This run uses the IHP SG13G2 PDK with a modified .lib file. The gates' delay, capacitance and power values were changed, so the results differ from those of the original IHP SG13G2. The other PDK files (.lef, .gds, wire RC) are unchanged.

===== config.mk =====
export PLATFORM = ihp-sg13g2
export DESIGN_NAME = wb_stage
export DESIGN_NICKNAME = d
export VERILOG_FILES = /design/src/rtl/wb_stage_pkg.sv /design/src/rtl/wb_stage_load_align.sv /design/src/rtl/wb_stage.sv
export SDC_FILE = /design/constraint.sdc
export NUM_CORES = 1
export LEC_CHECK = 0
export BUFFER_PORTS_ARGS = -buffer_cell sg13g2_buf_2
export CORE_ASPECT_RATIO = 1.5
export CORE_MARGIN = 18
export CORE_UTILIZATION = 47
export CTS_CLUSTER_DIAMETER = 50
export DETAILED_ROUTE_END_ITERATION = 16
export LIB_FILES = /design/modified/sg13g2_stdcell_typ_1p20V_25C.lib
export PLACE_DENSITY = 0.78
export SKIP_CTS_REPAIR_TIMING = 1
export SLEW_MARGIN = 10
export SYNTH_ARGS = -nofsm -noshare
export SYNTH_HDL_FRONTEND = slang
export SYNTH_SLANG_ARGS = --single-unit

===== constraint.sdc =====
create_clock -name clk -period 1.1 [get_ports clk]
set_clock_uncertainty 0.2 [all_clocks]
set_input_delay 0.11 -clock clk [delete_from_list [all_inputs] [get_ports clk]]
set_output_delay 0.11 -clock clk [all_outputs]
set_load 0.05 [all_outputs]

===== src/rtl/wb_stage_pkg.sv =====
// wb_stage_pkg: writeback-select and load-type codes shared with the MEM stage,
// plus the writeback FSM state type.
package wb_stage_pkg;
   localparam logic [1:0] WB_ALU  = 2'd0;
   localparam logic [1:0] WB_MEM  = 2'd1;
   localparam logic [1:0] WB_LINK = 2'd2;
   localparam logic [2:0] LT_LW   = 3'd0;
   localparam logic [2:0] LT_LH   = 3'd1;
   localparam logic [2:0] LT_LHU  = 3'd2;
   localparam logic [2:0] LT_LB   = 3'd3;
   localparam logic [2:0] LT_LBU  = 3'd4;
   typedef enum logic {IDLE, WAIT_MEM} state_t;
endpackage


===== src/rtl/wb_stage_load_align.sv =====
// wb_stage_load_align: little-endian extraction and sign/zero extension of load data.
module wb_stage_load_align
   import wb_stage_pkg::*;
(
   input  logic [31:0] rdata,
   input  logic [2:0]  load_type,
   input  logic [1:0]  byte_off,
   output logic [31:0] data
);
   logic [15:0] half;
   logic [7:0]  byte_v;
   always_comb begin
      half   = byte_off[1] ? rdata[31:16] : rdata[15:0];
      byte_v = rdata[{byte_off, 3'b000} +: 8];
      data   = load_type == LT_LH  ? {{16{half[15]}}, half} :
               load_type == LT_LHU ? {16'h0000, half} :
               load_type == LT_LB  ? {{24{byte_v[7]}}, byte_v} :
               load_type == LT_LBU ? {24'h000000, byte_v} : rdata;
   end
endmodule


===== src/rtl/wb_stage.sv =====
// wb_stage: writeback stage; selects ALU/load/link data, waits for slow loads
// and drives registered write port signals into reg_file.
module wb_stage
   import wb_stage_pkg::*;
#(
   parameter int DATA_WIDTH = 32,
   parameter int ADDR_WIDTH = 5
) (
   input  logic                  clk,
   input  logic                  rst,
   input  logic                  in_valid,
   output logic                  in_ready,
   input  logic                  in_reg_write,
   input  logic [ADDR_WIDTH-1:0] in_rd,
   input  logic [1:0]            in_wb_sel,
   input  logic [DATA_WIDTH-1:0] in_alu_result,
   input  logic [DATA_WIDTH-1:0] in_link_pc,
   input  logic [2:0]            in_load_type,
   input  logic [1:0]            in_byte_off,
   input  logic                  mem_rvalid,
   input  logic [DATA_WIDTH-1:0] mem_rdata,
   input  logic                  flush,
   output logic                  wb_we,
   output logic [ADDR_WIDTH-1:0] wb_addr,
   output logic [DATA_WIDTH-1:0] wb_data,
   output logic                  busy
);
   state_t                state, state_nx;
   logic [ADDR_WIDTH-1:0] p_rd, c_rd;
   logic                  p_rw, c_rw;
   logic [2:0]            p_lt, a_lt;
   logic [1:0]            p_off, a_off;
   logic [DATA_WIDTH-1:0] aligned, c_data;
   logic                  is_load, accept, defer, commit;

   wb_stage_load_align u_align (
      .rdata(mem_rdata),
      .load_type(a_lt),
      .byte_off(a_off),
      .data(aligned)
   );

   always_ff @(posedge clk or posedge rst)
      if (rst) state <= IDLE;
      else state <= state_nx;

   // While waiting, the aligner and commit fields come from the latched load.
   always_comb begin
      in_ready = state == IDLE;
      busy     = state == WAIT_MEM;
      is_load  = in_wb_sel == WB_MEM;
      accept   = in_valid & in_ready & ~flush;
      defer    = accept & is_load & ~mem_rvalid;
      commit   = busy ? mem_rvalid & ~flush : accept & ~defer;
      a_lt     = busy ? p_lt : in_load_type;
      a_off    = busy ? p_off : in_byte_off;
      c_rd     = busy ? p_rd : in_rd;
      c_rw     = busy ? p_rw : in_reg_write;
      c_data   = (busy | is_load) ? aligned : in_wb_sel == WB_LINK ? in_link_pc : in_alu_result;
      state_nx = defer ? WAIT_MEM : (commit | flush) ? IDLE : state;
   end

   always_ff @(posedge clk or posedge rst)
      if (rst) begin
         wb_we   <= 1'b0;
         wb_addr <= '0;
         wb_data <= '0;
         p_rd    <= '0;
         p_rw    <= 1'b0;
         p_lt    <= LT_LW;
         p_off   <= 2'd0;
      end else begin
         wb_we <= commit & c_rw & (c_rd != '0);
         if (commit) begin
            wb_addr <= c_rd;
            wb_data <= c_data;
         end
         if (defer) begin
            p_rd  <= in_rd;
            p_rw  <= in_reg_write;
            p_lt  <= in_load_type;
            p_off <= in_byte_off;
         end
      end
endmodule

===== ihp-sg13g2_excerpts/config.mk =====
# Excerpt of ihp-sg13g2/config.mk
# The design's config.mk overrides what is set with ?=.
export DONT_USE_CELLS += \
sg13g2_lgcp_1 \
sg13g2_sighold \
sg13g2_slgcp_1 \
sg13g2_dfrbp_2
export IO_PLACER_V ?= Metal2
export IO_PLACER_H ?= Metal3
export CORE_MARGIN ?= 17.5
export PLACE_DENSITY ?= 0.65
export MIN_ROUTING_LAYER    ?= Metal2
export MAX_ROUTING_LAYER    ?= Metal5

===== ihp-sg13g2_excerpts/tech.lef =====
# Excerpt of ihp-sg13g2/lef/sg13g2_tech.lef
LAYER Metal2
  TYPE ROUTING ;
  DIRECTION VERTICAL ;
  PITCH 0.48 ;
  WIDTH 0.20 ;
END Metal2
LAYER Metal3
  TYPE ROUTING ;
  DIRECTION HORIZONTAL ;
  PITCH 0.42 ;
  WIDTH 0.20 ;
END Metal3
LAYER Metal4
  TYPE ROUTING ;
  DIRECTION VERTICAL ;
  PITCH 0.48 ;
  WIDTH 0.20 ;
END Metal4
LAYER Metal5
  TYPE ROUTING ;
  DIRECTION HORIZONTAL ;
  PITCH 0.42 ;
  WIDTH 0.20 ;
END Metal5
# Excerpt of ihp-sg13g2/lef/sg13g2_stdcell.lef
SITE CoreSite
  CLASS CORE ;
  SIZE 0.48 BY 3.78 ;
END CoreSite

===== ihp-sg13g2_excerpts/setRC.tcl =====
# Excerpt of ihp-sg13g2/setRC.tcl
# Resistance in kohm and capacitance in pF, per um of wire. Final timing uses extracted values instead.
set_layer_rc -layer Metal2 -resistance 2.53519E-03 -capacitance 1.69121E-04
set_layer_rc -layer Metal3 -resistance 1.54329E-03 -capacitance 1.82832E-04
set_layer_rc -layer Metal4 -resistance 6.31424E-04 -capacitance 1.66454E-04
set_layer_rc -layer Metal5 -resistance 6.84051E-04 -capacitance 8.57431E-05
set_wire_rc -signal -resistance 2.07259E-03 -capacitance 1.73072E-04
set_wire_rc -clock -resistance 2.48603E-03 -capacitance 1.44812E-04

===== ihp-sg13g2_excerpts/modified/cells.lib =====
/* modified .lib: these are not the original PDK's values */
/* Excerpt of the modified library that the flow read. It holds, for a selection of cell families,
   the type with the most total area after synthesis of run 1. Some cells of the worst setup path
   after layout of run 1 are included. Delay tables are given for some arcs of that path, cut to the
   rows and columns near its slews and loads. Where several tables fit an arc's edges, the slowest
   sets its delay; tables that set no delay on this path are left out. Further tables are examples,
   with their first few index points only. Other cells, attributes and tables are omitted. */
/* /design/modified/sg13g2_stdcell_typ_1p20V_25C.lib (modified) */
library (sg13g2_stdcell_typ_1p20V_25C) {
  delay_model : table_lookup;
  capacitive_load_unit (1,pf);
  leakage_power_unit : "1pW";
  time_unit : "1ns";
  voltage_unit : "1V";
  nom_voltage : 1.2;
  power_lut_template (POWER_7x7ds1) {
    variable_1 : input_transition_time;
    variable_2 : total_output_net_capacitance;
  }
  lu_table_template (TIMING_DELAY_7x7ds1) {
    variable_1 : input_net_transition;
    variable_2 : total_output_net_capacitance;
  }
  power_lut_template (passive_POWER_7x1ds1) {
    variable_1 : input_transition_time;
  }
  cell (sg13g2_a21oi_1) {
    area : 9.072;
    cell_leakage_power : 60.6728;
    pin (Y) {
      direction : "output";
      function : "!((A1*A2)+B1)";
      timing () {
        related_pin : "A2";
        timing_sense : negative_unate;
        timing_type : combinational;
        cell_fall (TIMING_DELAY_7x7ds1) {
          index_1 ("0.0186, 0.0966, 0.174");
          index_2 ("0.001, 0.0234");
          values ( \
            "0.0288594, 0.0912404", \
            "0.0478666, 0.115885", \
            "0.0603609, 0.137229" \
          );
        }
      }
    }
    pin (A1) {
      direction : "input";
      capacitance : 0.00259197;
    }
    pin (A2) {
      direction : "input";
      capacitance : 0.00262256;
    }
    pin (B1) {
      direction : "input";
      capacitance : 0.00247533;
    }
  }
  cell (sg13g2_and2_1) {
    area : 9.072;
    cell_leakage_power : 67.4289;
    pin (X) {
      direction : "output";
      function : "(A*B)";
      timing () {
        related_pin : "A";
        timing_sense : positive_unate;
        timing_type : combinational;
        cell_rise (TIMING_DELAY_7x7ds1) {
          index_1 ("0.0186, 0.0966");
          index_2 ("0.001, 0.0234");
          values ( \
            "0.0662975, 0.135082", \
            "0.0984872, 0.168245" \
          );
        }
      }
    }
    pin (A) {
      direction : "input";
      capacitance : 0.00183064;
    }
    pin (B) {
      direction : "input";
      capacitance : 0.00182601;
    }
  }
  cell (sg13g2_buf_1) {
    area : 7.2576;
    cell_leakage_power : 61.7775;
    pin (X) {
      direction : "output";
      function : "A";
      timing () {
        related_pin : "A";
        timing_sense : positive_unate;
        timing_type : combinational;
        cell_fall (TIMING_DELAY_7x7ds1) {
          index_1 ("0.0186, 0.0966, 0.174");
          index_2 ("0.001, 0.0234");
          values ( \
            "0.0511174, 0.104654", \
            "0.0829169, 0.137872", \
            "0.102258, 0.15856" \
          );
        }
      }
    }
    pin (A) {
      direction : "input";
      capacitance : 0.00190125;
    }
  }
  cell (sg13g2_dfrbpq_1) {
    area : 48.9888;
    cell_leakage_power : 214.417;
    pin (Q) {
      direction : "output";
      function : "IQ";
    }
    pin (CLK) {
      direction : "input";
      capacitance : 0.00196647;
      internal_power () {
        rise_power (passive_POWER_7x1ds1) {
          index_1 ("0.0186, 0.0966");
          values ( \
            "0.0144713, 0.0139653" \
          );
        }
      }
    }
    pin (D) {
      direction : "input";
      capacitance : 0.00100793;
    }
    pin (RESET_B) {
      direction : "input";
      capacitance : 0.00361153;
    }
    ff (IQ,IQN) {
      clear : "RESET_B'";
      clocked_on : "CLK";
      next_state : "D";
    }
  }
  cell (sg13g2_dfrbpq_2) {
    area : 50.8032;
    pin (Q) {
      direction : "output";
      function : "IQ";
      timing () {
        related_pin : "CLK";
        timing_sense : non_unate;
        timing_type : rising_edge;
        cell_fall (TIMING_DELAY_7x7ds1) {
          index_1 ("0.0186, 0.0966");
          index_2 ("0.001, 0.0468");
          values ( \
            "0.165128, 0.226877", \
            "0.202329, 0.264007" \
          );
        }
      }
    }
    pin (CLK) {
      direction : "input";
      capacitance : 0.00197313;
    }
    pin (D) {
      direction : "input";
      capacitance : 0.00101053;
    }
    pin (RESET_B) {
      direction : "input";
      capacitance : 0.00364281;
    }
    ff (IQ,IQN) {
      clear : "RESET_B'";
      clocked_on : "CLK";
      next_state : "D";
    }
  }
  cell (sg13g2_inv_1) {
    area : 5.4432;
    cell_leakage_power : 42.2121;
    pin (Y) {
      direction : "output";
      function : "!(A)";
      timing () {
        related_pin : "A";
        timing_sense : negative_unate;
        timing_type : combinational;
        cell_rise (TIMING_DELAY_7x7ds1) {
          index_1 ("0.0186, 0.0966");
          index_2 ("0.001, 0.0234");
          values ( \
            "0.013984, 0.0577299", \
            "0.0270867, 0.0866177" \
          );
        }
      }
    }
    pin (A) {
      direction : "input";
      capacitance : 0.0026954;
    }
  }
  cell (sg13g2_mux2_1) {
    area : 18.144;
    cell_leakage_power : 118.243;
    pin (X) {
      direction : "output";
      function : "(!S*A0)+(S*A1)";
      internal_power () {
        related_pin : "S";
        rise_power (POWER_7x7ds1) {
          index_1 ("0.0186, 0.0966");
          index_2 ("0.001, 0.0234");
          values ( \
            "0.0107106, 0.0111597", \
            "0.0106028, 0.0110291" \
          );
        }
      }
    }
    pin (A0) {
      direction : "input";
      capacitance : 0.00197419;
    }
    pin (A1) {
      direction : "input";
      capacitance : 0.00204807;
    }
    pin (S) {
      direction : "input";
      capacitance : 0.00358572;
    }
  }
  cell (sg13g2_mux2_2) {
    area : 19.9584;
    pin (X) {
      direction : "output";
      function : "(!S*A0)+(S*A1)";
      timing () {
        related_pin : "S";
        timing_sense : negative_unate;
        timing_type : combinational;
        when : "(A0 * !A1)";
        cell_rise (TIMING_DELAY_7x7ds1) {
          index_1 ("0.0186, 0.0966, 0.174");
          index_2 ("0.001, 0.0468, 0.078");
          values ( \
            "0.0842127, 0.135489, 0.16458", \
            "0.106282, 0.157599, 0.186722", \
            "0.120097, 0.171351, 0.200478" \
          );
        }
      }
    }
    pin (A0) {
      direction : "input";
      capacitance : 0.00196818;
    }
    pin (A1) {
      direction : "input";
      capacitance : 0.00204144;
    }
    pin (S) {
      direction : "input";
      capacitance : 0.00357995;
    }
  }
  cell (sg13g2_nand2_1) {
    area : 7.2576;
    cell_leakage_power : 34.1232;
    pin (Y) {
      direction : "output";
      function : "!(A*B)";
      internal_power () {
        related_pin : "B";
        rise_power (POWER_7x7ds1) {
          index_1 ("0.0186, 0.0966, 0.174");
          index_2 ("0.001, 0.0234");
          values ( \
            "0.0028005, 0.00301232", \
            "0.00258148, 0.00281688", \
            "0.00274851, 0.00272835" \
          );
        }
      }
    }
    pin (A) {
      direction : "input";
      capacitance : 0.00219331;
    }
    pin (B) {
      direction : "input";
      capacitance : 0.00226337;
    }
  }
  cell (sg13g2_nand4_1) {
    area : 10.8864;
    pin (Y) {
      direction : "output";
      function : "!(A*B*C*D)";
      timing () {
        related_pin : "A";
        timing_sense : negative_unate;
        timing_type : combinational;
        cell_fall (TIMING_DELAY_7x7ds1) {
          index_1 ("0.0186, 0.0966, 0.174");
          index_2 ("0.001, 0.0234");
          values ( \
            "0.0571422, 0.23621", \
            "0.0832838, 0.269501", \
            "0.101703, 0.302745" \
          );
        }
      }
    }
    pin (A) {
      direction : "input";
      capacitance : 0.00218198;
    }
    pin (B) {
      direction : "input";
      capacitance : 0.00228786;
    }
    pin (C) {
      direction : "input";
      capacitance : 0.00230209;
    }
    pin (D) {
      direction : "input";
      capacitance : 0.0022795;
    }
  }
  cell (sg13g2_nor2_1) {
    area : 7.2576;
    cell_leakage_power : 39.8033;
    pin (Y) {
      direction : "output";
      function : "!(A+B)";
      timing () {
        related_pin : "A";
        timing_sense : negative_unate;
        timing_type : combinational;
        cell_rise (TIMING_DELAY_7x7ds1) {
          index_1 ("0.0186, 0.0966");
          index_2 ("0.001, 0.0234, 0.039");
          values ( \
            "0.0427869, 0.176375, 0.26795", \
            "0.0669228, 0.208121, 0.300003" \
          );
        }
      }
    }
    pin (A) {
      direction : "input";
      capacitance : 0.00234132;
    }
    pin (B) {
      direction : "input";
      capacitance : 0.00224768;
    }
  }
  cell (sg13g2_o21ai_1) {
    area : 9.072;
    cell_leakage_power : 75.984;
    pin (Y) {
      direction : "output";
      function : "!((A1+A2)*B1)";
      timing () {
        related_pin : "B1";
        timing_sense : negative_unate;
        timing_type : combinational;
        when : "(!A1 * A2)";
        cell_rise (TIMING_DELAY_7x7ds1) {
          index_1 ("0.0186, 0.0966");
          index_2 ("0.001, 0.0234");
          values ( \
            "0.0193964, 0.0768586", \
            "0.0369941, 0.108969" \
          );
        }
      }
    }
    pin (A1) {
      direction : "input";
      capacitance : 0.0028321;
    }
    pin (A2) {
      direction : "input";
      capacitance : 0.0028061;
    }
    pin (B1) {
      direction : "input";
      capacitance : 0.00269609;
    }
  }
  cell (sg13g2_or2_1) {
    area : 9.072;
    cell_leakage_power : 68.937;
    pin (X) {
      direction : "output";
      function : "(A+B)";
    }
    pin (A) {
      direction : "input";
      capacitance : 0.00246875;
    }
    pin (B) {
      direction : "input";
      capacitance : 0.00229712;
    }
  }
  cell (sg13g2_or3_1) {
    area : 12.7008;
    pin (X) {
      direction : "output";
      function : "(A+B+C)";
      timing () {
        related_pin : "B";
        timing_sense : positive_unate;
        timing_type : combinational;
        cell_rise (TIMING_DELAY_7x7ds1) {
          index_1 ("0.0186, 0.0966");
          index_2 ("0.001, 0.0234");
          values ( \
            "0.0582238, 0.120934", \
            "0.0947943, 0.15809" \
          );
        }
      }
    }
    pin (A) {
      direction : "input";
      capacitance : 0.00259423;
    }
    pin (B) {
      direction : "input";
      capacitance : 0.00252763;
    }
    pin (C) {
      direction : "input";
      capacitance : 0.00240308;
    }
  }
  cell (sg13g2_xor2_1) {
    area : 14.5152;
    cell_leakage_power : 164.487;
    pin (X) {
      direction : "output";
      function : "(A^B)";
      timing () {
        related_pin : "A";
        timing_sense : non_unate;
        timing_type : combinational;
        cell_rise (TIMING_DELAY_7x7ds1) {
          index_1 ("0.0186, 0.0966, 0.174");
          index_2 ("0.001, 0.0234");
          values ( \
            "0.0428701, 0.139187", \
            "0.0637579, 0.16335", \
            "0.0765405, 0.18369" \
          );
        }
      }
    }
    pin (A) {
      direction : "input";
      capacitance : 0.00574527;
    }
    pin (B) {
      direction : "input";
      capacitance : 0.00513561;
    }
  }
}

# results with the modified .lib
; ---- Word level (Yosys, flattened, before mapping)
; Cells that the tools add are included.
[totals]
ff_bits = 50
in_bits = 114
out_inout_bits = 40
elab_cells = 45
[classes]
eq_ne = 6
n_shift = 1
mux = 14
bitwise_logic = 14
reduce_logical = 2
[ops]
columns = operator, n
row1 = 32-bit 2-to-1 mux, 6
row2 = 32-bit by 6-bit indexed part select with 8-bit output, 1
row3 = 16-bit 2-to-1 mux, 1
row4 = 1-bit AND, 8
row5 = 3-bit by 2-bit equality test with 1-bit output (second input constant), 2
row6 = 5-bit 2-to-1 mux, 1
row7 = 5-bit nonzero test, 1
row8 = 1-bit 2-to-1 mux, 4
row9 = 1-bit inverter, 4
row10 = 3-bit by 1-bit equality test with 1-bit output (second input constant), 1
row11 = 3-bit equality test (second input constant), 1
row12 = 3-bit 2-to-1 mux, 1
row13 = 2-bit by 1-bit equality test with 1-bit output (second input constant), 1
row14 = 2-bit equality test (second input constant), 1
row15 = 2-bit 2-to-1 mux, 1
row16 = 1-bit OR, 2
row17 = 2-bit nonzero test, 1

; ---- Logic depth before layout (Yosys ltp)
; Gate-level depths: netlist of run 1.
[depth]
word_depth = 11
ltp_mapped = 10
mapped_depth_nobuf = 6

; ---- Cells and area by module
; From an unflattened synthesis of run 1, not the netlist that was laid out.
[unflattened]
cells_unflattened = 488
hier_area_um2 = 7447.6
[by_module_without_submodules]
columns = module, instances, cells_each, area_per_inst_um2, seq_area_each_um2
row1 = wb_stage, 1, 351, 5925.8, 2449.4
row2 = wb_stage_load_align, 1, 137, 1521.9, 0.0

; ---- Worst setup path after synthesis of run 1
; No wires, ideal clock.
[synth_timing]
kind = register to register
startpoint = register state (netlist: busy)
endpoint = register wb_data[5]
setup_time_ps = 120
arrival_time_ps = 1097
required_time_ps = 780
slack_ps = -316
path_stages_with_launch = 10
n_path_buf = 3
synth_period_minus_slack_ps = 1416
cell_sequence = dfrbpq_1 -> buf_8 -> buf_4 -> buf_8 -> inv_1 -> a21oi_2 -> nor2_1 -> nor4_1 -> a21oi_2 -> o21ai_1
[synth_between]
elab_chain_len = 8
elab_cells_between_ends = 22
classes_between = eq/ne: 4 / shift: 1 / mux: 9 / bitwise: 8
[synth_rtl]
columns = item, line_no
row1 = from (decl), wb_stage.sv:28  ; state_t state, state_nx;
row2 = from (signal assigned), wb_stage.sv:45  ; else state <= state_nx;
row3 = 1-bit inverter *, wb_stage.sv:49  ; in_ready = state == IDLE;
row4 = named net in_ready, wb_stage.sv:12  ; output logic in_ready,
row5 = 1-bit AND * (2 in a row), wb_stage.sv:52  ; accept = in_valid & in_ready & ~flush;
row6 = 1-bit AND (2 in a row), wb_stage.sv:53  ; defer = accept & is_load & ~mem_rvalid;
row7 = 1-bit inverter, wb_stage.sv:54  ; commit = busy ? mem_rvalid & ~flush : accept & ~defer;
row8 = 1-bit AND *, wb_stage.sv:54
row9 = 1-bit 2-to-1 mux *, wb_stage.sv:54
row10 = to (signal assigned), wb_stage.sv:76  ; wb_data <= c_data;
row11 = to (decl), wb_stage.sv:25  ; output logic [DATA_WIDTH-1:0] wb_data,
; The timed path passes the listed nets; every way through them passes the cells marked *.
; A chain may end at the register's enable or synchronous reset.

; ---- Worst setup path in the final report of run 1
[layout_timing]
startpoint = register state (netlist: busy)
endpoint = register wb_data[3]
[layout_between]
elab_chain_len = 8
elab_cells_between_ends = 22
classes_between = eq/ne: 4 / shift: 1 / mux: 9 / bitwise: 8
[layout_rtl]
columns = item
row1 = "parallel branches: the longest is 8 deep, another holds 32-bit by 6-bit indexed part select with 8-bit output"
; Several ways; the timed one is not identified.

; ---- Use of the excerpt's cells after synthesis of run 1
[synth_cell_usage]
columns = cell_type, n, area_um2
row1 = dfrbpq_1, 50, 2449.4
row2 = mux2_1, 46, 834.6
row3 = nand2_1, 73, 529.8
row4 = o21ai_1, 57, 517.1
row5 = a21oi_1, 42, 381.0
row6 = nor2_1, 35, 254.0
row7 = and2_1, 23, 208.7
row8 = buf_1, 19, 137.9
row9 = or2_1, 8, 72.6
row10 = or3_1, 5, 63.5
row11 = inv_1, 8, 43.5
row12 = xor2_1, 2, 29.0
row13 = mux2_2, 1, 20.0
row14 = nand4_1, 1, 10.9
row15 = types not in the excerpt (14), 121, 1332.4
row16 = all cells, 491, 6884.4

; ---- Worst setup path after layout of run 1, arc by arc
; Loads are pin plus wire capacitance. Wire resistance can move a delay away from a plain table lookup.
[layout_launch]
kind = register to register
launch_clk_at_ns = 0.1635
[layout_arcs]
columns = cell_type, arc, edge_in_out, input_wire_delay_ns, input_transition_ns, load_pF, cell_delay_ns
row1 = dfrbpq_2, CLK to Q, rise to fall, 0.0000, 0.0302, 0.0346, 0.2159
row2 = buf_8, A to X, fall to fall, 0.0002, 0.0648, 0.0166, 0.0879
row3 = mux2_2, S to X, fall to rise, 0.0000, 0.0225, 0.0164, 0.1025
row4 = nand4_1, A to Y, rise to fall, 0.0001, 0.0353, 0.0077, 0.1168
row5 = buf_1, A to X, fall to fall, 0.0001, 0.1207, 0.0082, 0.1068
row6 = or2_2, A to X, fall to fall, 0.0001, 0.0360, 0.0235, 0.1557
row7 = o21ai_1, B1 to Y, fall to rise, 0.0006, 0.0588, 0.0049, 0.0396
row8 = or3_1, B to X, rise to rise, 0.0000, 0.0650, 0.0113, 0.1089
row9 = a21oi_1, A2 to Y, rise to fall, 0.0002, 0.0525, 0.0055, 0.0502
[layout_capture]
arrival_time_ns = 1.1491
required_time_ns = 0.9446
slack_ns = -0.2045

# results with the modified .lib
==> summary.md, run 1 <==
| Metric | Value |
|---|---|
| Outcome | `finished with violations` |
| Failing checks | `negative hold slack, negative setup slack` |
| Crit Reg-Reg Startpoint | `busy$_DFFE_PP0P_` |
| Slew Limit Headroom | `0.922` |
| Setup ws final | `-0.204 ns` |
| Crit-path cells | `buf_8 -> mux2_2 -> nand4_1 -> buf_1 -> or2_2 -> o21ai_1 -> or3_1 -> a21oi_1` |
| Max Cap Viol | `0` |
| Final Max Tran Viols | `0` |
| Critical-path top delay cell | `dfrbpq_2` |
| Drt wl/cell | `28.0 um` |
| Worst hold endpoint | `wb_data[4]$_DFFE_PP0P_` |
| Metal2 usage | `0.325` |
| Syn Nets | `605` |
| WHS Path Cells | `5` |
| Antenna violations before repair | `0` |
| Die area | `24800 sq um` |
| Tot GR Track Use | `0.111` |
| Critical path class | `flop to flop` |
| Via count | `5031` |
| RSZ-0062 raised after global routing | `yes` |
| Flops & latches, synth | `50` |
| Max-fanout violation count | `0` |
| Largest net degree at the start of global routing | `9` |
| CTS tree | `built` |
| # IOs | `154` |
| Vias per cell | `6.27` |
| Crit start category | `flop` |
| GRT Max-Usage Layer | `Metal2` |
| Hold Startpoint | `in_link_pc[4]` |
| Final #Nets | `911` |
| Hold Path Class | `input port to flop` |
| Total power | `7.23 mW` |
| Reg2reg end | `wb_data[3]$_DFFE_PP0P_` |
| # port buffers | `153` |
| Hold Worst Slack | `-0.00826 ns` |
| Max Freq | `0.767 GHz` |
| First-pass GRT wire length | `30000 um` |
| Slowest cell delay on critical path | `0.22 ns` |
| Drt total wl | `22500 um` |
| Overflow after GRT | `0` |
| Synthesis Warnings | `1` |
| DR iter-0 viols | `480` |
| Commonest non-fill, non-tap cell in the layout | `buf_2` |
| Most frequent cells in the layout | `buf_2, buf_1, nand2_1, o21ai_1, dfrbpq_1` |
| Worst-skew pair later-pin latency | `0.16 ns` |
| LEAKAGE | `155 nW` |
| Clock-pin slew on the worst setup and hold paths | `0.03 ns` |
| Row cnt | `38` |
| DRC | `0` |
| Post-DP HPWL | `17500 um` |
| Clock share of power | `0.177` |
| Arr. time, crit path | `1.15 ns` |
| Flop pwr share | `0.541` |
| Register-to-register setup slack | `-0.20 ns` |
| Synth-to-Final Area Change | `49.5%` |
| Root buffer cell | `buf_8` |
| Sw Share | `0.222` |
| Ant diodes | `0` |
| Final Hold Fails | `2` |
| Final min period | `1.30 ns` |
| Comb pwr share | `0.283` |
| Routed Antenna Nets | `0` |
| PD cells | `703 nW/um^2` |
| Placed cells | `727` |
| Worst reg2reg path depth | `8` |
| Initial core utilization | `0.487` |
| P_int | `5.63 mW` |
| Gpl congestion | `0.496` |
| Synth Cell Area | `6890 sq um` |
| Crit path max fanout | `7` |
| Worst setup EP type | `flop` |
| Chip height | `184 um` |
| Crit share post-route | `1.19` |
| Final setup fails | `49` |
| P_sw | `1.60 mW` |
| Max IR drop VDD | `7960 uV` |
| Core Footprint | `14100 sq um` |
| Vias in the first global route | `4242` |
| Gate Count Post-Synth | `491` |
| Worst slew pin tran | `0.195 ns` |
| Max clock buf depth | `2` |
| Distinct cells, synth | `28` |
| Req. time, crit path | `0.94 ns` |
| # clock sinks | `50` |
| Register area share after synthesis | `0.356` |
| Syn avg cell area | `14.0 sq um` |
| First-pass DRT Iterations | `5` |
| Die X-Extent | `135 um` |
| GR Layer Usage Metal4 | `0.0121` |
| Share of layout cells above drive strength 1 | `0.310` |
| N_taps | `0` |
| Routing usage on Metal3 | `0.129` |
| Htree depth | `3` |
| Finished Layout Cells | `802` |
| CTS Buf Count | `9` |
==> synthesized netlist by cell type (all sizes together) <==
library cell	n	area [sq um]
nand2	73	530
nand2b	12	109
buf	43	472
nand4	1	10.9
nand3	25	227
or3	5	63.5
nor2b	5	45.4
or2	8	72.6
a21oi	45	425
nor2	38	287
and3	1	12.7
a221oi	3	43.5
nor3	6	54.4
o21ai	57	517
dfrbpq	50	2450
a22oi	32	347
inv	8	43.5
xor2	2	29.0
nor4	3	32.7
mux2	47	855
and2	23	209
a21o	4	50.8
==> per-stage QoR <==
stage	setup TNS (ns)	area, sq um	worst slack [ns]	utilization
global placement	-6.05	8780	-0.146	0.621
detailed placement	-7.83	8780	-0.264	0.621
floorplan	-7.69	6950	-0.207	-
global route	-9.07	10300	-0.259	0.728
CTS	-8.58	9060	-0.281	0.641
finish	-6.18	10300	-0.204	0.728
==> metal layers <==
metal / routed length [um] / share of wire
Metal2: 12200 / 0.54
Metal3: 7790 / 0.35
Metal4: 2490 / 0.11
Metal5: 29 / 0.0013
==> how the worst max path moves through the flow <==
| stage | slack, ns | end | start |
|---|---|---|---|
| 6_report | -0.20 | wb_data[3]$_DFFE_PP0P_ | busy$_DFFE_PP0P_ |
| 3_3_place_gp | -0.15 | wb_data[0]$_DFFE_PP0P_ | busy$_DFFE_PP0P_ |
| 5_1_grt | -0.26 | wb_data[5]$_DFFE_PP0P_ | busy$_DFFE_PP0P_ |
| 3_5_place_dp | -0.26 | wb_data[3]$_DFFE_PP0P_ | busy$_DFFE_PP0P_ |
| 4_1_cts | -0.28 | wb_data[3]$_DFFE_PP0P_ | busy$_DFFE_PP0P_ |
| 2_1_floorplan | -0.21 | wb_data[5]$_DFFE_PP0P_ | busy$_DFFE_PP0P_ |
==> kinds of logic after synthesis <==
family	after synthesis	share of synthesized area
flip-flops	50	0.356
multiplexers	47	0.124
AO/OA/AOI/OAI	141	0.201
buffers and inverters	51	0.0748
XOR/XNOR	2	0.00422
AND/OR/NAND/NOR	200	0.240
==> power groups by stage <==
| stage | logic, mW | registers [mW] | clock network [mW] |
|---|---|---|---|
| floorplan | 0.727 | 4.32 | 0 |
| global placement | 1.76 | 3.91 | 0 |
| detailed placement | 1.80 | 3.93 | 0 |
| CTS | 1.80 | 3.90 | 1.28 |
| global route | 2.18 | 3.93 | 1.35 |
| finish | 2.05 | 3.91 | 1.28 |
==> sequential cells by signal (all words and copies together), names as in the netlist <==
name     flops
wb_addr      5
busy         1
p_off        2
wb_data     32
wb_we        1
p_rw         1
p_lt         3
p_rd         5
==> worst max-delay path: cells and delay by family, from the launching register on <==
kind | cells | cell delay [ns]
flops | 1 | 0.22
mux | 1 | 0.10
simple gates | 3 | 0.39
compound gates | 2 | 0.09
buf+inv | 2 | 0.20
==> final cells by class <==
type	count	area [sq um]
sequential	50	2450
multi-input combinational	390	4040
inverter	8	45.4
timing repair buffer	338	3480
clock buffer	16	274
fill	622	3840
Note: power is estimated with default switching activity, not from simulation.
==> inputs of run 2 (changes only) <==
--- a/config.mk
+++ b/config.mk
@@ -5,12 +5,12 @@
 export SDC_FILE = /design/constraint.sdc
 export NUM_CORES = 1
 export LEC_CHECK = 0
-export BUFFER_PORTS_ARGS = -buffer_cell sg13g2_buf_2
 export CORE_ASPECT_RATIO = 1.5
-export CORE_MARGIN = 18
-export CORE_UTILIZATION = 47
+export CORE_MARGIN = 22
+export CORE_UTILIZATION = 58
 export CTS_CLUSTER_DIAMETER = 50
 export DETAILED_ROUTE_END_ITERATION = 16
+export DONT_BUFFER_PORTS = 1
 export LIB_FILES = /design/modified/sg13g2_stdcell_typ_1p20V_25C.lib
 export PLACE_DENSITY = 0.78
 export SKIP_CTS_REPAIR_TIMING = 1
# results with the modified .lib
==> run 2 against run 1 <==
  * Clock power fell by 34%
  * Die area down 5.0%
  * Utilization rose by 11 points
  * Final cell count down 9.5%
  * Critical path type unchanged
  * Highest routed layer unchanged
  * Power down 6.8%
  * Register-to-register slack lost 0.06 ns
  * Count of clock-buffer cells in the layout fell by 1
  * Combinational power down 3%
  * Hold slack worse by 0.15 ns
  * Via count is 2.5% higher
  * The flow still finishes with violations (negative hold slack, negative setup slack)
==> summary.md, run 2 (synthesis results as in run 1) <==
| Metric | Value |
|---|---|
| Final Max Tran Viols | `0 (unchanged)` |
| DR iter-0 viols | `513 (was 480)` |
| RSZ-0062 raised after global routing | `yes (unchanged)` |
| Hold Worst Slack | `-0.154 ns (was -0.00826 ns)` |
| Worst hold endpoint | `busy$_DFFE_PP0P_ (was wb_data[4]$_DFFE_PP0P_)` |
| Max-fanout violation count | `0 (unchanged)` |
| Root buffer cell | `buf_4 (was buf_8)` |
| FILL cells | `412 (was 622)` |
| Worst-skew pair later-pin latency | `0.22 ns (was 0.16 ns)` |
| Ant diodes | `0 (unchanged)` |
| Slew Limit Headroom | `0.902 (was 0.922)` |
| Top flop regs | `wb_data: 32 flops, p_rd: 5 flops, wb_addr: 5 flops (unchanged)` |
| LEAKAGE | `106 nW (was 155 nW)` |
| Post-DP HPWL | `16000 um (was 17500 um)` |
| Initial core utilization | `0.586 (was 0.487)` |
| Die area | `23600 sq um (was 24800 sq um)` |
| First-pass GRT wire length | `27100 um (was 30000 um)` |
| Final cell utilization of the core | `0.837 (was 0.728)` |
| Most frequent cells in the layout | `buf_1, dlygate4sd3_1, nand2_1, o21ai_1, dfrbpq_1 (was buf_2, buf_1, nand2_1, o21ai_1, dfrbpq_1)` |
| CTS Buf Count | `9 (unchanged)` |
| Synth-to-Final Area Change | `42.8% (was 49.5%)` |
| Register-to-register setup slack | `-0.26 ns (was -0.20 ns)` |
| Largest net degree at the start of global routing | `12 (was 9)` |
| Vias per cell | `7.10 (was 6.27)` |
| Drt wl/cell | `35.3 um (was 28.0 um)` |
| Worst setup EP type | `flop (unchanged)` |
| Final #Nets | `836 (was 911)` |
| Share of layout cells above drive strength 1 | `0.132 (was 0.310)` |
| N_taps | `0 (unchanged)` |
| Critical path class | `flop to flop (unchanged)` |
| Gpl congestion | `0.580 (was 0.496)` |
| Worst slew pin tran | `0.245 ns (was 0.195 ns)` |
| Finished Cell Area | `9830 sq um (was 10300 sq um)` |
| Setup TNS | `-7.97 ns (was -6.18 ns)` |
| DP Area | `7530 sq um (was 8780 sq um)` |
| First-pass DRT Iterations | `4 (was 5)` |
| Max Freq | `0.734 GHz (was 0.767 GHz)` |
| Tot GR Track Use | `0.105 (was 0.111)` |
| Htree depth | `3 (unchanged)` |
| Setup ws final | `-0.263 ns (was -0.204 ns)` |
| Final Hold Fails | `15 (was 2)` |
| Max IR drop VDD | `9940 uV (was 7960 uV)` |
| CTS tree | `built (unchanged)` |
| Final min period | `1.36 ns (was 1.30 ns)` |
| WHS Path Cells | `3 (was 5)` |
| Die X-Extent | `133 um (was 135 um)` |
| DRC | `0 (unchanged)` |
| Crit Reg-Reg Startpoint | `busy$_DFFE_PP0P_ (unchanged)` |
| Drt total wl | `25600 um (was 22500 um)` |
| Req. time, crit path | `1.00 ns (was 0.94 ns)` |
| Hold Path Class | `input port to flop (unchanged)` |
| Chip height | `177 um (was 184 um)` |
| Final setup fails | `50 (was 49)` |
| # clock sinks | `50 (unchanged)` |
| Largest Register | `wb_data (unchanged)` |
| Arr. time, crit path | `1.26 ns (was 1.15 ns)` |
| Hold Startpoint | `flush (was in_link_pc[4])` |
| Failing checks | `negative hold slack, negative setup slack (unchanged)` |
| Max reg flops | `32 (unchanged)` |
| Crit start category | `flop (unchanged)` |
| Crit path max fanout | `8 (was 7)` |
| Vias in the first global route | `3753 (was 4242)` |
| Core Footprint | `11700 sq um (was 14100 sq um)` |
| Commonest non-fill, non-tap cell in the layout | `buf_1 (was buf_2)` |
| Max Cap Viol | `0 (unchanged)` |
| Overflow after GRT | `0 (unchanged)` |
| Max clock buf depth | `2 (unchanged)` |
| Worst reg2reg path depth | `8 (unchanged)` |
| Crit share post-route | `1.24 (was 1.19)` |
| Clock-pin slew on the worst setup and hold paths | `0.04 ns (was 0.03 ns)` |
| Total power | `6.74 mW (was 7.23 mW)` |
| Reg2reg end | `wb_data[4]$_DFFE_PP0P_ (was wb_data[3]$_DFFE_PP0P_)` |
| # IOs | `154 (unchanged)` |
| Outcome | `finished with violations (unchanged)` |
| Row cnt | `35 (was 38)` |
| # port buffers | `0 (was 153)` |
| Antenna violations before repair | `0 (unchanged)` |
| Via count | `5157 (was 5031)` |
| Routed Antenna Nets | `0 (unchanged)` |
| PD cells | `686 nW/um^2 (was 703 nW/um^2)` |
==> run 2: metal layers <==
metal / wire [um] / GRT usage / part of all wire
Metal5: 36 / 0 / 0.0014
Metal4: 4770 / 0.00858 / 0.19
Metal3: 8420 / 0.136 / 0.33
Metal2: 12400 / 0.300 / 0.48
==> run 2: area by class of cell <==
class	instances	area (sq um)	area share
inverters	8	45.4	0.00461
repair buffers	263	3130	0.318
clock buffers	15	185	0.0188
flip-flops and latches	50	2450	0.249
multi-input cells	390	4020	0.409
==> run 2: worst max-delay path by stage <==
stage | from | cells past startpoint | end | slack (ns)
final | busy$_DFFE_PP0P_ | 8 | wb_data[4]$_DFFE_PP0P_ | -0.26
after detailed placement | busy$_DFFE_PP0P_ | 8 | wb_data[27]$_DFFE_PP0P_ | -0.21
after CTS | busy$_DFFE_PP0P_ | 8 | wb_data[27]$_DFFE_PP0P_ | -0.21
after floorplan | busy$_DFFE_PP0P_ | 9 | wb_data[5]$_DFFE_PP0P_ | -0.21
after global placement | busy$_DFFE_PP0P_ | 7 | wb_data[3]$_DFFE_PP0P_ | -0.16
after global routing | busy$_DFFE_PP0P_ | 8 | wb_data[8]$_DFFE_PP0P_ | -0.32
==> run 2: where the power goes <==
part / internal (mW) / switching, mW
Sequential: 3.77 / 0.138
Combinational: 0.924 / 1.06
Clock: 0.478 / 0.370
==> run 2: per-stage QoR <==
step	cells	setup WS, ns
after floorplan	491	-0.207
after global placement	592	-0.161
after detailed placement	592	-0.208
after CTS	607	-0.211
after global routing	726	-0.324
final	726	-0.263
==> run 2: worst max-delay path, cell delays in order, from the launching register on <==
cell and delay [ns]:
dfrbpq_2 0.22, buf_2 0.09, mux2_2 0.11, nor2b_2 0.12
a22oi_1 0.12, buf_1 0.10, nor3_1 0.14, nor2_1 0.09
a21oi_1 0.04
==> inputs of run 3 (changes only) <==
--- a/config.mk
+++ b/config.mk
@@ -12,9 +12,10 @@
 export DETAILED_ROUTE_END_ITERATION = 16
 export DONT_BUFFER_PORTS = 1
 export LIB_FILES = /design/modified/sg13g2_stdcell_typ_1p20V_25C.lib
-export PLACE_DENSITY = 0.78
+export PLACE_DENSITY = 0.77
 export SKIP_CTS_REPAIR_TIMING = 1
 export SLEW_MARGIN = 10
 export SYNTH_ARGS = -nofsm -noshare
 export SYNTH_HDL_FRONTEND = slang
 export SYNTH_SLANG_ARGS = --single-unit
+export TNS_END_PERCENT = 5
# results with the modified .lib
==> run 3 against run 2 <==
  * The run still ends with negative hold slack, negative setup slack unresolved
  * Wire length fell by 8.5%
  * Count of clock-buffer cells in the layout rose by 1
  * Hold slack got worse by 0.020 ns
  * Sequential cell count did not move
  * Global-route usage rose by 0.12 points
  * Critical path type unchanged
  * Critical endpoint is now wb_data[1]$_DFFE_PP0P_
  * Largest cell class unchanged
  * Largest power group unchanged
==> summary.md, run 3 (synthesis results as in run 1) <==
| Metric | Value |
|---|---|
| Vias in the first global route | `3770 (was 3753)` |
| Worst path bufs/invs | `3 (was 2)` |
| Arr. time, crit path | `1.23 ns (was 1.26 ns)` |
| Crit-path cells | `buf_8 -> nand2b_2 -> buf_1 -> a221oi_1 -> buf_2 -> nand2b_1 -> and2_1 -> or3_1 -> a21oi_1 (was buf_2 -> mux2_2 -> nor2b_2 -> a22oi_1 -> buf_1 -> nor3_1 -> nor2_1 -> a21oi_1)` |
| DR iter-0 viols | `563 (was 513)` |
| Sw Share | `0.226 (was 0.232)` |
| Drt wl/cell | `32.3 um (was 35.3 um)` |
| Worst-skew pair later-pin latency | `0.23 ns (was 0.22 ns)` |
| Final min period | `1.33 ns (was 1.36 ns)` |
| Cell family with most CP delay | `simple AND/OR/NAND/NOR gates (unchanged)` |
| Max Freq | `0.754 GHz (was 0.734 GHz)` |
| Hold Worst Slack | `-0.174 ns (was -0.154 ns)` |
| Req. time, crit path | `1.00 ns (about the same)` |
| Antenna violations before repair | `0 (unchanged)` |
| FILL cells | `403 (was 412)` |
| CTS tree | `built (unchanged)` |
| Tot GR Track Use | `0.107 (was 0.105)` |
| CTS Buf Count | `9 (unchanged)` |
| Routed Antenna Nets | `0 (unchanged)` |
| Overflow after GRT | `0 (unchanged)` |
| Crit path max fanout | `7 (was 8)` |
| Metal3 WL | `8180 um (was 8420 um)` |
| Crit share post-route | `1.21 (was 1.24)` |
| Critical path class | `flop to flop (unchanged)` |
| Metal4 routed WL | `3440 um (was 4770 um)` |
| Critical-path top delay cell | `dfrbpq_2 (unchanged)` |
| Max reg flops | `32 (unchanged)` |
| Core Footprint | `11700 sq um (unchanged)` |
| Gpl congestion | `0.584 (was 0.580)` |
| P_int | `5.16 mW (was 5.18 mW)` |
| Top flop regs | `wb_data: 32 flops, p_rd: 5 flops, wb_addr: 5 flops (unchanged)` |
| Total power | `6.67 mW (was 6.74 mW)` |
| Row cnt | `35 (unchanged)` |
| Worst slew pin tran | `0.242 ns (was 0.245 ns)` |
| Max Cap Viol | `0 (unchanged)` |
| Slew Limit Headroom | `0.904 (was 0.902)` |
| Root buffer cell | `buf_4 (unchanged)` |
| Final cell utilization of the core | `0.826 (was 0.837)` |
| # port buffers | `0 (unchanged)` |
| Max-fanout violation count | `0 (unchanged)` |
| Final #Nets | `833 (was 836)` |
| # IOs | `154 (unchanged)` |
| Crit start category | `flop (unchanged)` |
| Comb pwr share | `0.286 (was 0.294)` |
| Most frequent cells in the layout | `dlygate4sd3_1, buf_1, nand2_1, o21ai_1, dfrbpq_1 (was buf_1, dlygate4sd3_1, nand2_1, o21ai_1, dfrbpq_1)` |
| Die area | `23600 sq um (unchanged)` |
| Hold Path Class | `input port to flop (unchanged)` |
| Max Used Layer | `Metal5 (unchanged)` |
| Commonest non-fill, non-tap cell in the layout | `dlygate4sd3_1 (was buf_1)` |
| Max clock buf depth | `2 (unchanged)` |
| Final setup fails | `51 (was 50)` |
| Share of layout cells above drive strength 1 | `0.116 (was 0.132)` |
| First-pass GRT wire length | `27300 um (was 27100 um)` |
| Clock share of power | `0.130 (was 0.126)` |
| Setup ws final | `-0.226 ns (was -0.263 ns)` |
| Final Max Tran Viols | `0 (unchanged)` |
| LEAKAGE | `108 nW (was 106 nW)` |
| Via count | `4948 (was 5157)` |
| Initial core utilization | `0.586 (unchanged)` |
| Slowest cell delay on critical path | `0.22 ns (about the same)` |
| Die X-Extent | `133 um (unchanged)` |
| Max IR drop VDD | `9160 uV (was 9940 uV)` |
| # clock sinks | `50 (unchanged)` |
| Failing checks | `negative hold slack, negative setup slack (unchanged)` |
| PD cells | `688 nW/um^2 (was 686 nW/um^2)` |
| Final Hold Fails | `6 (was 15)` |
| Clock-pin slew on the worst setup and hold paths | `0.04 ns (about the same)` |
| Flop pwr share | `0.585 (was 0.580)` |
| Largest net degree at the start of global routing | `12 (unchanged)` |
| Htree depth | `3 (unchanged)` |
| Worst setup EP type | `flop (unchanged)` |
| Post-DP HPWL | `16000 um (about the same)` |
| Vias per cell | `6.83 (was 7.10)` |
| DRC | `0 (unchanged)` |
| DRT Metal2 WL | `11800 um (was 12400 um)` |
| Outcome | `finished with violations (unchanged)` |
| P_sw | `1.51 mW (was 1.56 mW)` |
| Largest Register | `wb_data (unchanged)` |
| Drt total wl | `23400 um (was 25600 um)` |
| RSZ-0062 raised after global routing | `yes (unchanged)` |
| First-pass DRT Iterations | `5 (was 4)` |
| Ant diodes | `0 (unchanged)` |
| Synth-to-Final Area Change | `40.9% (was 42.8%)` |
| N_taps | `0 (unchanged)` |
| Chip height | `177 um (unchanged)` |
-- run 3: changes by cell type in the layout (fill, tap and decap cells not counted), sizes merged --
cell	before	now
dlygate4sd3	106	109
buf	172	167
-- run 3: power by group through the flow --
stage	logic [mW]	clock network, mW	registers, mW
2_1_floorplan	0.713	0	4.32
3_3_place_gp	1.47	0	3.91
3_5_place_dp	1.50	0	3.92
4_1_cts	1.50	0.859	3.89
5_1_grt	2.02	0.918	3.92
6_report	1.91	0.865	3.90
-- run 3: final timing paths --
| kind | end | from | depth (start not counted) | slack [ns] |
|---|---|---|---|---|
| hold / removal | wb_data[9]$_DFFE_PP0P_ | mem_rdata[9] | 2 | -0.17 |
| setup reg to reg | wb_data[1]$_DFFE_PP0P_ | busy$_DFFE_PP0P_ | 9 | -0.23 |
| setup / recovery | wb_data[1]$_DFFE_PP0P_ | busy$_DFFE_PP0P_ | 9 | -0.23 |
| hold reg to reg | wb_addr[3]$_DFFE_PP0P_ | wb_addr[3]$_DFFE_PP0P_ | 2 | 0.07 |
| min in group asynchronous | wb_data[7]$_DFFE_PP0P_ | rst | 2 | 0.03 |
| max in group asynchronous | p_off[0]$_DFFE_PP0P_ | rst | 3 | 0.45 |
-- run 3: per-layer routing --
layer	track usage	vias up
Metal5	0	-
Metal4	0.00778	6
Metal3	0.134	436
Metal2	0.308	2291
Metal1	-	2215
-- run 3: worst register-to-register path: stages (launching register included) --
cell      delay, ns
dfrbpq_2       0.22
buf_8          0.08
nand2b_2       0.12
buf_1          0.08
a221oi_1       0.12
buf_2          0.11
nand2b_1       0.07
and2_1         0.10
or3_1          0.08
a21oi_1        0.04
-- run 3: per-stage QoR --
stage | cells | setup slack (ns) | area, sq um | TNS [ns]
2_1_floorplan | 491 | -0.207 | 6890 | -8.41
3_3_place_gp | 588 | -0.120 | 7490 | -4.32
3_5_place_dp | 588 | -0.202 | 7490 | -6.22
4_1_cts | 604 | -0.213 | 7680 | -6.72
5_1_grt | 724 | -0.282 | 9700 | -10.43
6_report | 724 | -0.226 | 9700 | -7.38
-- run 3: area by class of cell --
class / count / area [sq um] / share of cell area
multi-input combinational: 390 / 3990 / 0.411
timing repair buffer: 260 / 3020 / 0.311
sequential: 50 / 2450 / 0.253
clock buffer: 16 / 192 / 0.0198
inverter: 8 / 45.4 / 0.00468
